**config.mk**
```make
export PLATFORM = asap7
export DESIGN_NAME = fetch_queue
export DESIGN_NICKNAME = d
export VERILOG_FILES = /design/src/rtl/fetch_queue.sv
export SDC_FILE = /design/constraint.sdc
export NUM_CORES = 1
export LEC_CHECK = 0
export BUFFER_PORTS_ARGS = -buffer_cell BUFx2_ASAP7_75t_R
export CAP_MARGIN = 30
export CORE_MARGIN = 1
export CORE_UTILIZATION = 64
export CORNER = TC
export CTS_CLUSTER_SIZE = 8
export DETAILED_ROUTE_END_ITERATION = 7
export HOLD_SLACK_MARGIN = 3.0
export PLACE_DENSITY = 0.87
export SYNTH_ARGS = -nofsm -noshare
export SYNTH_HDL_FRONTEND = slang
export SYNTH_SLANG_ARGS = --single-unit
```
**constraint.sdc**
```tcl
# times in ps, capacitances in fF
create_clock -name clk -period 979 [get_ports clk]
set_input_delay 195.8 -clock clk [delete_from_list [all_inputs] [get_ports clk]]
set_output_delay 195.8 -clock clk [all_outputs]
set_load 10 [all_outputs]
```
**src/rtl/fetch_queue.sv**
```systemverilog
// fetch_queue: LEGv8 instruction fetch front end.
// Owns the PC, issues one imem read per cycle and buffers {pc, instr}
// pairs in a DEPTH-entry FIFO that feeds decode over valid/ready.
// A redirect flushes the FIFO and restarts fetch at the new PC.
module fetch_queue #(
    parameter int          DEPTH    = 4,
    parameter logic [63:0] RESET_PC = 64'h0
) (
    input  logic                       clk,
    input  logic                       rst,
    output logic [63:0]                imem_addr,
    output logic                       imem_req,
    input  logic [31:0]                imem_data,
    input  logic                       redirect_valid,
    input  logic [63:0]                redirect_pc,
    output logic                       out_valid,
    input  logic                       out_ready,
    output logic [31:0]                out_instr,
    output logic [63:0]                out_pc,
    output logic [$clog2(DEPTH):0]     level
);

    localparam int PW = $clog2(DEPTH);
    localparam int LW = PW + 1;

    typedef struct packed {
        logic [63:0] pc;
        logic [31:0] instr;
    } entry_t;

    entry_t          mem [DEPTH];
    entry_t          head;
    logic [63:0]     pc_q;
    logic [PW-1:0]   rd_ptr;
    logic [PW-1:0]   wr_ptr;
    logic [LW-1:0]   level_q;
    logic            pop;
    logic            fetch;

    assign out_valid = (level_q != '0);
    assign pop       = out_valid & out_ready;
    // A full queue may still fetch when the head leaves in the same cycle.
    // Gating with rst keeps imem_req low while reset is asserted.
    assign fetch     = rst & ~redirect_valid & ((level_q < LW'(DEPTH)) | pop);

    assign imem_addr = pc_q;
    assign imem_req  = fetch;
    assign level     = level_q;

    assign head      = mem[rd_ptr];
    // Empty queue presents zeros; reset empties the queue, so outputs read 0 in reset.
    assign out_pc    = out_valid ? head.pc    : '0;
    assign out_instr = out_valid ? head.instr : '0;

    // PC: redirect wins, otherwise advance by one word per fetch (wraps mod 2^64).
    always_ff @(posedge clk or negedge rst) begin
        if (!rst) begin
            pc_q <= RESET_PC;
        end else if (redirect_valid) begin
            pc_q <= {redirect_pc[63:2], 2'b00};
        end else if (fetch) begin
            pc_q <= pc_q + 64'd4;
        end
    end

    // Pointers and occupancy: redirect flushes, otherwise push/pop independently.
    always_ff @(posedge clk or negedge rst) begin
        if (!rst) begin
            rd_ptr  <= '0;
            wr_ptr  <= '0;
            level_q <= '0;
        end else if (redirect_valid) begin
            rd_ptr  <= '0;
            wr_ptr  <= '0;
            level_q <= '0;
        end else begin
            if (fetch) wr_ptr <= wr_ptr + PW'(1);
            if (pop)   rd_ptr <= rd_ptr + PW'(1);
            level_q <= level_q + LW'(fetch) - LW'(pop);
        end
    end

    // Entry storage; contents past the level are never observed, so no reset needed.
    always_ff @(posedge clk) begin
        if (fetch) begin
            mem[wr_ptr] <= '{pc: pc_q, instr: imem_data};
        end
    end

endmodule

```
# [Yosys cells after proc, flatten, opt, wreduce, memory -nomap -nowiden]
# Memories as Yosys holds them, arrays and structs flattened.
# Index checks and enable logic that the tools add are counted.
[totals] reg_bits=71 latch_bits=0 mem_bits_rw=384 mem_bits_ro=0 in_bits=100 elab_cells=30 mem_count=1
[mem_list] memory="mem" depth=4 word_bits=96 read_ports=1 rd_ports_with_merged_regs=0 wr=1 line="31" rtl="entry_t mem [DEPTH];"
[classes] n_addsub=5 multipliers=0 n_div=0 order_cmp=1 n_eq_ne=0 shift=0 mux=11 bitwise_logic=5 reduce_logical=3
[op_table] cell="$mux W64" n=3
[op_table] cell="$add A64 B3 Y64 const B" n=1
[op_table] cell="$mux W32" n=1
[op_table] cell="$mux W2" n=4
[op_table] cell="$add A2 B1 Y2 const B" n=2
[op_table] cell="$reduce_bool A2 Y1" n=2
[op_table] cell="$add A3 B1 Y3" n=1
[op_table] cell="$and A1 B1 Y1" n=3
[op_table] cell="$lt A3 B3 Y1 const B" n=1
[op_table] cell="$mux W3" n=1
[op_table] cell="$reduce_bool A3 Y1" n=1
[op_table] cell="$sub A3 B1 Y3" n=1
[op_table] cell="$mux W1" n=2
[op_table] cell="$not A1 Y1" n=1
[op_table] cell="$or A1 B1 Y1" n=1

# [Logic depth before layout (Yosys ltp)]
# Gate-level depths: netlist of run 1.
[logic_depth] word_depth=7 ltp_mapped=10

# [Worst setup path after synthesis of run 1]
# No wires, ideal clock.
[synth_path] kind="in2out" startpoint="in out_ready" endpoint="out imem_req" arrival_time_ps=332.3 t_required_ps=783.2 setup_slack_ps=450.9 cell_stages=5 path_cell_list="OA21x2 BUFx3 NAND2x2 INVx1 BUFx2"
[synth_between] elab_chain_cells=3
[synth_rtl] item="from (decl)" line="17" rtl="input logic out_ready,"
[synth_rtl] item="$and A1 B1 Y1" line="41" rtl="assign pop = out_valid & out_ready;"
[synth_rtl] item="$or A1 B1 Y1" line="44" rtl="assign fetch = rst & ~redirect_valid & ((level_q < LW'(DEPTH)) | pop);"
[synth_rtl] item="$and A1 B1 Y1" line="44"
[synth_rtl] item="to (decl)" line="12" rtl="output logic imem_req,"
# Every way passes these cells.

# [Worst setup path in the final report of run 1]
[layout_path] startpoint="reg rd_ptr[0]" endpoint="out out_pc[35]"
[layout_between] elab_chain_cells=2
[layout_rtl] item="from (decl)" line="34" rtl="logic [PW-1:0] rd_ptr;"
[layout_rtl] item="from (signal assigned)" line="78" rtl="if (pop) rd_ptr <= rd_ptr + PW'(1);"
[layout_rtl] item="$mem_v2 Z4 W96"
[layout_rtl] item="$mux W64" line="52" rtl="assign out_pc = out_valid ? head.pc : '0;"
[layout_rtl] item="to (decl)" line="19" rtl="output logic [63:0] out_pc,"
# Every way passes these cells.

==> key figures, run 1 <==
Die
  – Die H: 24.5 um
  – Core ar.: ~500 um2
  – Initial Utilization: 0.645
  – Die Wd: 24.5 um
  – Die area: 603 um2
  – I/O pin count: around 270
  – Num rows: 83

Yosys
  – Most common flop cell mapped by yosys: DFFHQNx1
  – Complex-gate fraction of the synthesized area: 0.264
  – Post-Synthesis Cells: 2564
  – Sequential share of the synthesized area: 0.417
  – Mapped Avg Cell Area: ~0.13 um2
  – Ys async rst share: 0.155
  – Simple-gate area share of the yosys netlist: 0.222
  – Post-synthesis adder-cell area fraction: 0
  – Largest family of logic cells by synthesized area: compound AO/OA/AOI/OAI gates
  – Distinct cell type count after synthesis: between 40 and 50
  – Synth Cell Area: 325 um2
  – Xor/xnor share of the synthesized area: 0.00542
  – Synth Warn #: 1
  – Register bit total from synthesis: about 450

Clock network
  – CTS Buffer Depth: 3
  – Clock sink total: 445
  – Post-CTS setup buffers: 0
  – Root Buffer: BUFx8
  – Post_cts resized: 0
  – CTS tree: done
  – Num CTS Buffers: a little over 60
  – Skew-Pair Late Insertion Delay: 107 ps
  – H-tree levels: 2
  – Post-CTS Hold Fix Bufs: 0
  – Clk slew on worst S/H paths: approximately 11 ps

Final layout
  – Non-Filler Instances: 2937
  – Area grow syn2layout: 10.7%
  – Area of the multi-input gates: about 160 um2
  – Share of layout cells above drive strength 1: 0.393
  – Ant. Diodes: 0
  – Commonest non-fill, non-tap cells in the layout: 446 x NAND2x1, 376 x DFFHQNx1, 364 x OA21x2
  – Fillers: 2454
  – Commonest non-fill, non-tap cell in the layout: NAND2x1
  – FF+latch area: 136 um2
  – Final Cell Area: 360 um2
  – NumNets Final: approximately 2800

Worst setup path
  – R2R depth: 7
  – Endpoint class of the critical path: primary output
  – Crit Path Max Fanout: 101
  – CP Capture Point: out_pc[35]
  – Worst setup path start: rd_ptr[0]
  – CP required: 783 ps
  – WP data arrival: 588 ps
  – Crit path kind: flip-flop to primary output
  – R2R Path Start: level[2]
  – Reg-to-Reg End: mem[2][1]
  – CP Launch Type: flip-flop
  – Slack of the worst reg-to-reg path: 429 ps

Timing
  – Fmax: 1.28 GHz
  – Fin. max-slew vios: 0
  – Setup_tns: 0 ps
  – Unrepaired setup endpoints after global routing: false
  – Worst rel slew slack: 0.00185
  – Final setup viols: 0
  – Final Critical Period: 783 ps
  – Slew @ Worst Pin: between 300 and 400 ps
  – Final hold violation count: 0
  – Clock Skew: 12.7 ps
  – Final period util: 0.800

Route
  – ANT nets after route: 0
  – # DRC: 0
  – M4 WL post-DR: roughly 1000 um
  – Iteration-0 DRC Markers: ~580
  – Drt wl/cell: approximately 2.5 um
  – Vias: roughly 24000
  – M2 wire length: 2440 um
  – Top layer in use: M6
  – DR WL M3: 3640 um
  – Overall routed net length: 7320 um
  – Vias per inst: 8.05
  – DR pass1 iterations: 6

Placement
  – Port bufs: around 260
  – Cell Area, Placed: 338 um2
  – HPWL after DPL: around 4700 um
  – Placed Cells: 2849
  – GP Congestion: a little over 0.6

GRT
  – Tot GR Track Use: 0.143
  – Global-route wire length before repair: 11300 um
  – Total congestion overflow: 0
  – Pin count of the biggest net entering global routing: 145
  – Vias in the first global route: 21500

Run
  – Max-cap violations: 0

Min path
  – Min-Delay Path Class: flip-flop to flip-flop
  – Hold_sp: mem[3][22]

Outcome
  – Outcome: complete, no violations

Pwr
  – Power per cell area: 6160 nW/um2
  – VDD IR-drop max: a little over 3 mV
  – LEAKAGE: 0.313 uW
## synthesized netlist by cell type (all sizes together) (24+ instances only)
library cell / n / area share
DFFHQN: 376 / 0.34
OA21: 364 / 0.11
OR4: 56 / 0.018
BUF: 236 / 0.055
NOR2: 83 / 0.022
DFFASRHQN: 69 / 0.080
AND2: 90 / 0.024
AO21: 168 / 0.045
OR2: 24 / 0.0065
OA211: 192 / 0.069
INV: 267 / 0.036
OR3: 57 / 0.015
NAND2: 447 / 0.12
OAI21: 27 / 0.0097
## sequential cells by signal, summed over array words and instances, names as in the netlist
name,count
imem_addr,62
mem,376
rd_ptr,2
level,3
wr_ptr,2
## metrics by stage
step	hold WS, ps	worst slack [ps]	power, uW	utilization
detailed placement	64.8	293	1550	0.670
finish	65.3	196	2220	0.714
floorplan	63.6	451	1470	-
CTS	65.4	285	2220	0.712
global placement	64.9	294	1540	0.668
global route	67.0	222	2280	0.714
## area by class of cell
type,count,area share
well taps,166,0.0134
tie cells,73,0.00886
inverters,267,0.0325
multi-input cells,1614,0.444
clock buffers,82,0.0569
flip-flops and latches,445,0.377
repair buffers,287,0.0651
clock inverters,3,0.00251
## cells by family after synthesis
kind of cell / after synthesis
simple gates: 802
compound gates: 801
buf+inv: 503
other cells: 2
xor+xnor: 11
flops: 445
## how the worst min path moves through the flow
stage | endpoint | slack [ps] | cells after the start
after floorplan | mem[1][0] | 64 | 2
after global routing | mem[3][20] | 67 | 2
after detailed placement | mem[1][0] | 65 | 2
after CTS | mem[1][0] | 65 | 2
final | mem[3][22] | 65 | 2
after global placement | mem[3][4] | 65 | 2
## layer usage
layer | GRT usage | vias to the layer above
M2 | 0.321 | 12700
M5 | 0.0273 | 4
M4 | 0.0446 | 263
M3 | 0.302 | 1827
M7 | 0 | -
M6 | 0 | 0
M1 | - | 8812
## worst max-delay path, stage by stage (launching register included)
cell	delay [ps]
DFFASRHQNx1	67
BUFx6f	53
BUFx10	64
BUFx24	50
NAND2x1	49
OA211x2	35
OA21x2	22
BUFx2	37
## power breakdown
group	switching, uW	internal (uW)
Sequential	108	805
Combinational	326	308
Clock	238	434
(Power assumes the default switching activity.)
==> run 2: changes to the inputs <==
- CORE_UTILIZATION: 64 -> 54
- PLACE_DENSITY: 0.87 -> 0.79
- clock period: 979 -> 660 ps (I/O delays scaled with it)
==> run 2 against run 1 <==
The run now ends with slew limit unresolved. Worst setup slack worse by 160 ps. Utilization down 11 points. Critical path depth down 2. Largest cell class unchanged. Sequential power up 49%. Count of clock-buffer cells in the layout down 1. Total power up 49%. Non-clock buffer count up 5. Register-to-register slack worse by 310 ps. Flip-flop and latch count unchanged.
==> key figures, run 2 (synthesis results as in run 1) <==
Worst setup path
  – R2R Path Start: level[2]
  – Endpoint class of the critical path: primary output
  – Reg-to-Reg End: mem[1][73]
  – Worst setup path start: rd_ptr[0]
  – Crit path kind: flip-flop to primary output
  – Slack of the worst reg-to-reg path: 124 ps (-305 ps)
  – CP required: 528 ps (-255 ps)
  – WP data arrival: 496 ps (-91 ps)
  – CP Launch Type: flip-flop
  – Crit path cell chain: BUFx10 > NAND2x1 > OA211x2 > OA21x2 > BUFx2
  – Crit Path Max Fanout: 100 (-0.99%)
  – CP peak stage delay: 137 ps (+70 ps)
  – R2R depth: 7 (unchanged)
  – CP max stage cell: DFFASRHQNx1

Timing
  – Slew @ Worst Pin: 327 ps (+7.82 ps)
  – Fin. max-slew vios: 26 (+26)
  – Final hold violation count: 0 (unchanged)
  – Setup_tns: 0 ps (unchanged)
  – Clock Skew: 12.4 ps (-0.240 ps)
  – Worst rel slew slack: -0.0226 (-0.0244)
  – Unrepaired setup endpoints after global routing: false
  – Final period util: 0.952
  – Final setup viols: 0 (unchanged)
  – Fmax: ~1.6 GHz
  – Final Critical Period: 628 ps

Route
  – DR WL M3: 3640 um (about the same)
  – Drt wl/cell: 2.56 um (+2.8%)
  – # DRC: 0 (unchanged)
  – DR pass1 iterations: 4 (-2)
  – M4 WL post-DR: 1000 um (-3.1%)
  – ANT nets after route: 0 (unchanged)
  – Iteration-0 DRC Markers: 477 (-17%)
  – Vias per inst: 8.01 (-0.45%)
  – Vias: 23700 (+0.13%)
  – M2 wire length: 2690 um (+10%)
  – Overall routed net length: 7560 um (+3.4%)

Final layout
  – Area grow syn2layout: 10.9%
  – Ant. Diodes: 0 (unchanged)
  – NumNets Final: 2854 (+0.18%)
  – Max FFs per register: 376 (unchanged)
  – Share of layout cells above drive strength 1: 0.393 (+0.000657)
  – Commonest non-fill, non-tap cell in the layout: NAND2x1
  – Final Cell Area: 361 um2 (+0.18%)
  – Non-Filler Instances: 2954 (+0.58%)
  – Reg with most FFs: mem
  – Commonest non-fill, non-tap cells in the layout: 446 x NAND2x1, 376 x DFFHQNx1, 364 x OA21x2

GRT
  – Total congestion overflow: 0 (unchanged)
  – Global-route wire length before repair: 11400 um (+1.4%)
  – Pin count of the biggest net entering global routing: 157 (+8.3%)
  – Tot GR Track Use: 0.125 (-0.0172)
  – Vias in the first global route: 21400 (-0.49%)

Run
  – Max-cap violations: 0 (unchanged)

Clock network
  – Post_cts resized: 0 (unchanged)
  – Root Buffer: BUFx8
  – Post-CTS setup buffers: 0 (unchanged)
  – CTS tree: done
  – Clk slew on worst S/H paths: 11 ps (about the same)
  – Skew-Pair Late Insertion Delay: 106 ps (about the same)
  – CTS Buffer Depth: 3 (unchanged)
  – Clock sink total: 445 (unchanged)
  – Num CTS Buffers: 61 (unchanged)
  – Post-CTS Hold Fix Bufs: 0 (unchanged)
  – H-tree levels: 2 (unchanged)

Min path
  – Hold Path Sink: imem_addr[41]
  – WHS Path Cells: 3 (+1)
  – Hold_sp: redirect_pc[41]
  – Min-Delay Path Class: primary input to flip-flop

Placement
  – HPWL after DPL: 4820 um (+3.4%)
  – Placed Cells: 2869 (+0.70%)
  – Cell Area, Placed: 339 um2 (+0.22%)
  – Port bufs: 258 (unchanged)
  – GP Congestion: 0.602 (-0.61%)

Pwr
  – Power per cell area: 9140 nW/um2 (+48%)
  – Int Pwr: 2300 uW (+49%)
  – Clk pwr share: 0.304 (about the same)
  – Sw frac: 0.302 (-0.000545)
  – Sw Pwr: 997 uW (+48%)
  – VDD IR-drop max: 3.11 mV (+1.5%)
  – Combinational group share of total power: 0.285 (about the same)
  – Seq pwr share: 0.411 (about the same)
  – LEAKAGE: 0.313 uW (+0.11%)

Outcome
  – Failing checks: slew limit
  – Outcome: complete, but fails checks

Die
  – I/O pin count: 265 (unchanged)
  – Num rows: 90 (+8.4%)
  – Die area: 705 um2 (+17%)
  – Die Wd: 26.5 um (+8.1%)
  – Core ar.: 596 um2 (+18%)
  – Initial Utilization: 0.546 (-0.0986)
  – Die H: 26.5 um (+8.1%)
==> run 2: cell types whose count changed in the layout (fill, tap and decap cells not counted) <==
cell,delta
BUFx6f,+3
BUFx24,+2
BUFx16f,-4
INVx8,-1
BUFx3,+5
CKINVDCx11,-1
BUFx2,-2
CKINVDCx16,+1
==> run 2: routing by layer <==
metal / vias up / global-route usage
M1: 8820 / -
M2: 12900 / 0.293
M3: 1712 / 0.255
M4: 255 / 0.0367
M5: 2 / 0.0266
M6: 0 / 0
M7: - / 0
==> run 2: power by group through the flow <==
stage	registers (uW)	clock network, uW	logic (uW)
finish	1360	1000	940
global placement	1370	0	915
detailed placement	1370	0	929
global route	1370	1040	978
floorplan	1340	0	841
CTS	1360	1010	936
==> run 2: cell type report <==
| class | count | area [um2] |
|---|---|---|
| Fill cell | 3010 | 235 |
| Multi-Input combinational cell | 1614 | 160 |
| Clock buffer | 81 | 20.7 |
| Clock inverter | 2 | 0.816 |
| Sequential cell | 445 | 136 |
| Tap cell | 180 | 5.25 |
| Inverter | 267 | 11.7 |
| Tie cell | 73 | 3.19 |
| Timing Repair Buffer | 292 | 23.6 |
==> run 2: metrics by stage <==
stage	util	hold slack, ps	total power, uW	setup slack, ps
floorplan	-	63.6	2180	260
global placement	0.568	64.8	2290	99.4
detailed placement	0.569	65.0	2300	99.0
CTS	0.605	43.0	3300	51.0
global route	0.606	42.4	3380	25.8
finish	0.606	46.8	3300	31.7
==> run 2: worst max-delay path by stage <==
stage | end | slack (ps) | cells after the start
2_1_floorplan | imem_req | 260 | 5
3_3_place_gp | mem[1][71] | 99 | 7
3_5_place_dp | mem[1][71] | 99 | 7
4_1_cts | out_instr[20] | 51 | 5
5_1_grt | out_pc[7] | 26 | 5
6_report | out_pc[5] | 32 | 5
==> run 2: critical path: cells and delay by family (launching register included) <==
| family | cells | cell delay [ps] |
|---|---|---|
| simple gates | 1 | 39 |
| compound gates | 2 | 54 |
| buf+inv | 2 | 114 |
| flops | 1 | 137 |
==> run 3: changes to the inputs <==
- CORE_ASPECT_RATIO: unset -> 1.4
==> run 3 against run 2 <==
The run ends with slew limit, setup timing unresolved. Fmax shrank 5.1%. Hold slack got worse by 0.34 ps. Flip-flop and latch count unchanged. Total power fell by 0.44%. Clock skew rose by 0.82 ps. Critical endpoint is now out_pc[8].
==> key figures, run 3 (synthesis results as in run 1) <==
GRT
  – Pin count of the biggest net entering global routing: 106 (-32%)
  – Tot GR Track Use: 0.125 (-0.000943)
  – Global-route wire length before repair: 11400 um (-0.66%)
  – Total congestion overflow: 0 (unchanged)
  – Vias in the first global route: 21400 (-0.20%)

Run
  – Max-cap violations: 0 (unchanged)

Timing
  – Unrepaired setup endpoints after global routing: false
  – Final period util: 1.00 (+0.0517)
  – Final setup viols: 2 (+2)
  – Slew @ Worst Pin: 406 ps (+78.6 ps)
  – Final Critical Period: 662 ps (+34.1 ps)
  – Fin. max-slew vios: 62 (+140%)
  – Clock Skew: 13.2 ps (+0.817 ps)
  – Final hold violation count: 0 (unchanged)
  – Fmax: 1.51 GHz (-5.1%)
  – Fin worst setup slack: -2.46 ps (-34.1 ps)
  – Worst rel slew slack: -0.268 (-0.246)
  – Worst hold margin: 46.5 ps (-0.345 ps)

Clock network
  – Num CTS Buffers: 61 (unchanged)
  – Clk slew on worst S/H paths: 11 ps (about the same)
  – Skew-Pair Late Insertion Delay: 108 ps (+2 ps)
  – CTS tree: done
  – Clock sink total: 445 (unchanged)
  – Post-CTS Hold Fix Bufs: 0 (unchanged)
  – H-tree levels: 2 (unchanged)
  – CTS Buffer Depth: 3 (unchanged)
  – Root Buffer: BUFx8
  – Post-CTS setup buffers: 0 (unchanged)
  – Post_cts resized: 0 (unchanged)

Final layout
  – Ant. Diodes: 0 (unchanged)
  – Reg with most FFs: mem
  – Share of layout cells above drive strength 1: 0.394 (+0.000437)
  – Commonest non-fill, non-tap cells in the layout: 446 x NAND2x1, 376 x DFFHQNx1, 364 x OA21x2
  – Commonest non-fill, non-tap cell in the layout: NAND2x1
  – Max FFs per register: 376 (unchanged)
  – Area grow syn2layout: 11.2%
  – NumNets Final: 2856 (+0.070%)

Die
  – Die area: 706 um2 (+0.19%)
  – I/O pin count: 265 (unchanged)
  – Num rows: 107 (+19%)
  – Die Wd: 22.7 um (-14%)
  – Initial Utilization: 0.545 (-0.00161)
  – Die H: 31.0 um (+17%)
  – Core ar.: 598 um2 (+0.30%)

Route
  – M4 WL post-DR: 1010 um (+1.2%)
  – DR WL M3: 3680 um (+1.0%)
  – Overall routed net length: 7490 um (-1.0%)
  – ANT nets after route: 0 (unchanged)
  – Drt wl/cell: 2.50 um (-2.2%)
  – Iteration-0 DRC Markers: 483 (+1.3%)
  – # DRC: 0 (unchanged)
  – Vias per inst: 7.90 (-1.4%)
  – M2 wire length: 2520 um (-6.4%)
  – Vias: 23600 (-0.20%)
  – DR pass1 iterations: 5 (+1)

Worst setup path
  – CP max stage cell: DFFASRHQNx1
  – Buf/Inv on CP: 2 (unchanged)
  – Crit path kind: flip-flop to primary output
  – CP required: 528 ps (about the same)
  – Worst path depth: 5 (unchanged)
  – CP Launch Type: flip-flop
  – R2R depth: 7 (unchanged)
  – CP peak stage delay: 89 ps (-48 ps)
  – Crit-path leading delay family: flip-flops
  – Crit path cell chain: BUFx10 > NAND2x1 > OA211x2 > OA21x2 > BUFx2
  – Crit Path Max Fanout: 104 (+4.0%)
  – Reg-to-Reg End: mem[1][62]
  – Slack of the worst reg-to-reg path: 171 ps (+47 ps)
  – R2R Path Start: level[2]
  – Endpoint class of the critical path: primary output
  – WP data arrival: 530 ps (+34 ps)

Pwr
  – Power per cell area: 9080 nW/um2 (-0.65%)
  – LEAKAGE: 0.312 uW (-0.31%)
  – VDD IR-drop max: 4.27 mV (+37%)

Outcome
  – Failing checks: slew limit, setup timing
  – Outcome: complete, but fails checks

Min path
  – Hold_sp: redirect_pc[41]
  – Min-Delay Path Class: primary input to flip-flop
  – WHS Path Cells: 3 (unchanged)
  – Hold Path Sink: imem_addr[41]

Placement
  – HPWL after DPL: 4880 um (+1.2%)
  – Port bufs: 258 (unchanged)
  – Post-place setup slack: 118 ps (+18.8 ps)
  – GP Congestion: 0.596 (-0.86%)
-- run 3: metrics by stage --
step / total power (uW) / cells / TNS (ps) / area, um2 / utilization
final: 3290 / 2990 / -4.36 / 362 / 0.606
after global routing: 3370 / 2990 / 0 / 362 / 0.606
after CTS: 3290 / 2989 / 0 / 361 / 0.605
after detailed placement: 2300 / 2906 / 0 / 340 / 0.569
after global placement: 2280 / 2905 / 0 / 340 / 0.569
after floorplan: 2180 / 2635 / 0 / 329 / -
-- run 3: where the power goes --
group	switching, uW	leakage, uW	total [uW]	internal (uW)
registers	161	0.0976	1360	1190
clock network	350	0.0322	991	642
logic	481	0.182	939	457
total	992	0.312	3290	2290
-- run 3: cell type report --
| cell class | instances | area, um2 |
|---|---|---|
| well taps | 214 | 6.24 |
| tie cells | 73 | 3.19 |
| inverters | 267 | 11.7 |
| clock inverters | 3 | 0.904 |
| repair buffers | 294 | 23.6 |
| multi-input cells | 1614 | 160 |
| flip-flops and latches | 445 | 136 |
| fillers | 2976 | 236 |
| clock buffers | 80 | 20.4 |
-- run 3: worst max-delay path by stage --
stage / end / slack (ps) / start
floorplan: imem_req / 260 / out_ready
global placement: imem_addr[41] / 94 / rst
detailed placement: mem[1][58] / 118 / out_ready
CTS: out_pc[40] / 88 / rd_ptr[1]
global route: out_pc[5] / 25 / rd_ptr[0]
finish: out_pc[8] / -2 / rd_ptr[0]
-- run 3: metal layers --
metal,global-route usage,vias to the layer above,share of wire
M1,-,8824,-
M2,0.278,12800,0.34
M3,0.259,1738,0.49
M4,0.0400,249,0.14
M5,0.0305,2,0.037
M6,0,0,0.00027
M7,0,-,0
-- run 3: worst min-delay path: stages --
cell and delay (ps):
BUFx2 16, NAND2x1 11, OAI21x1 8
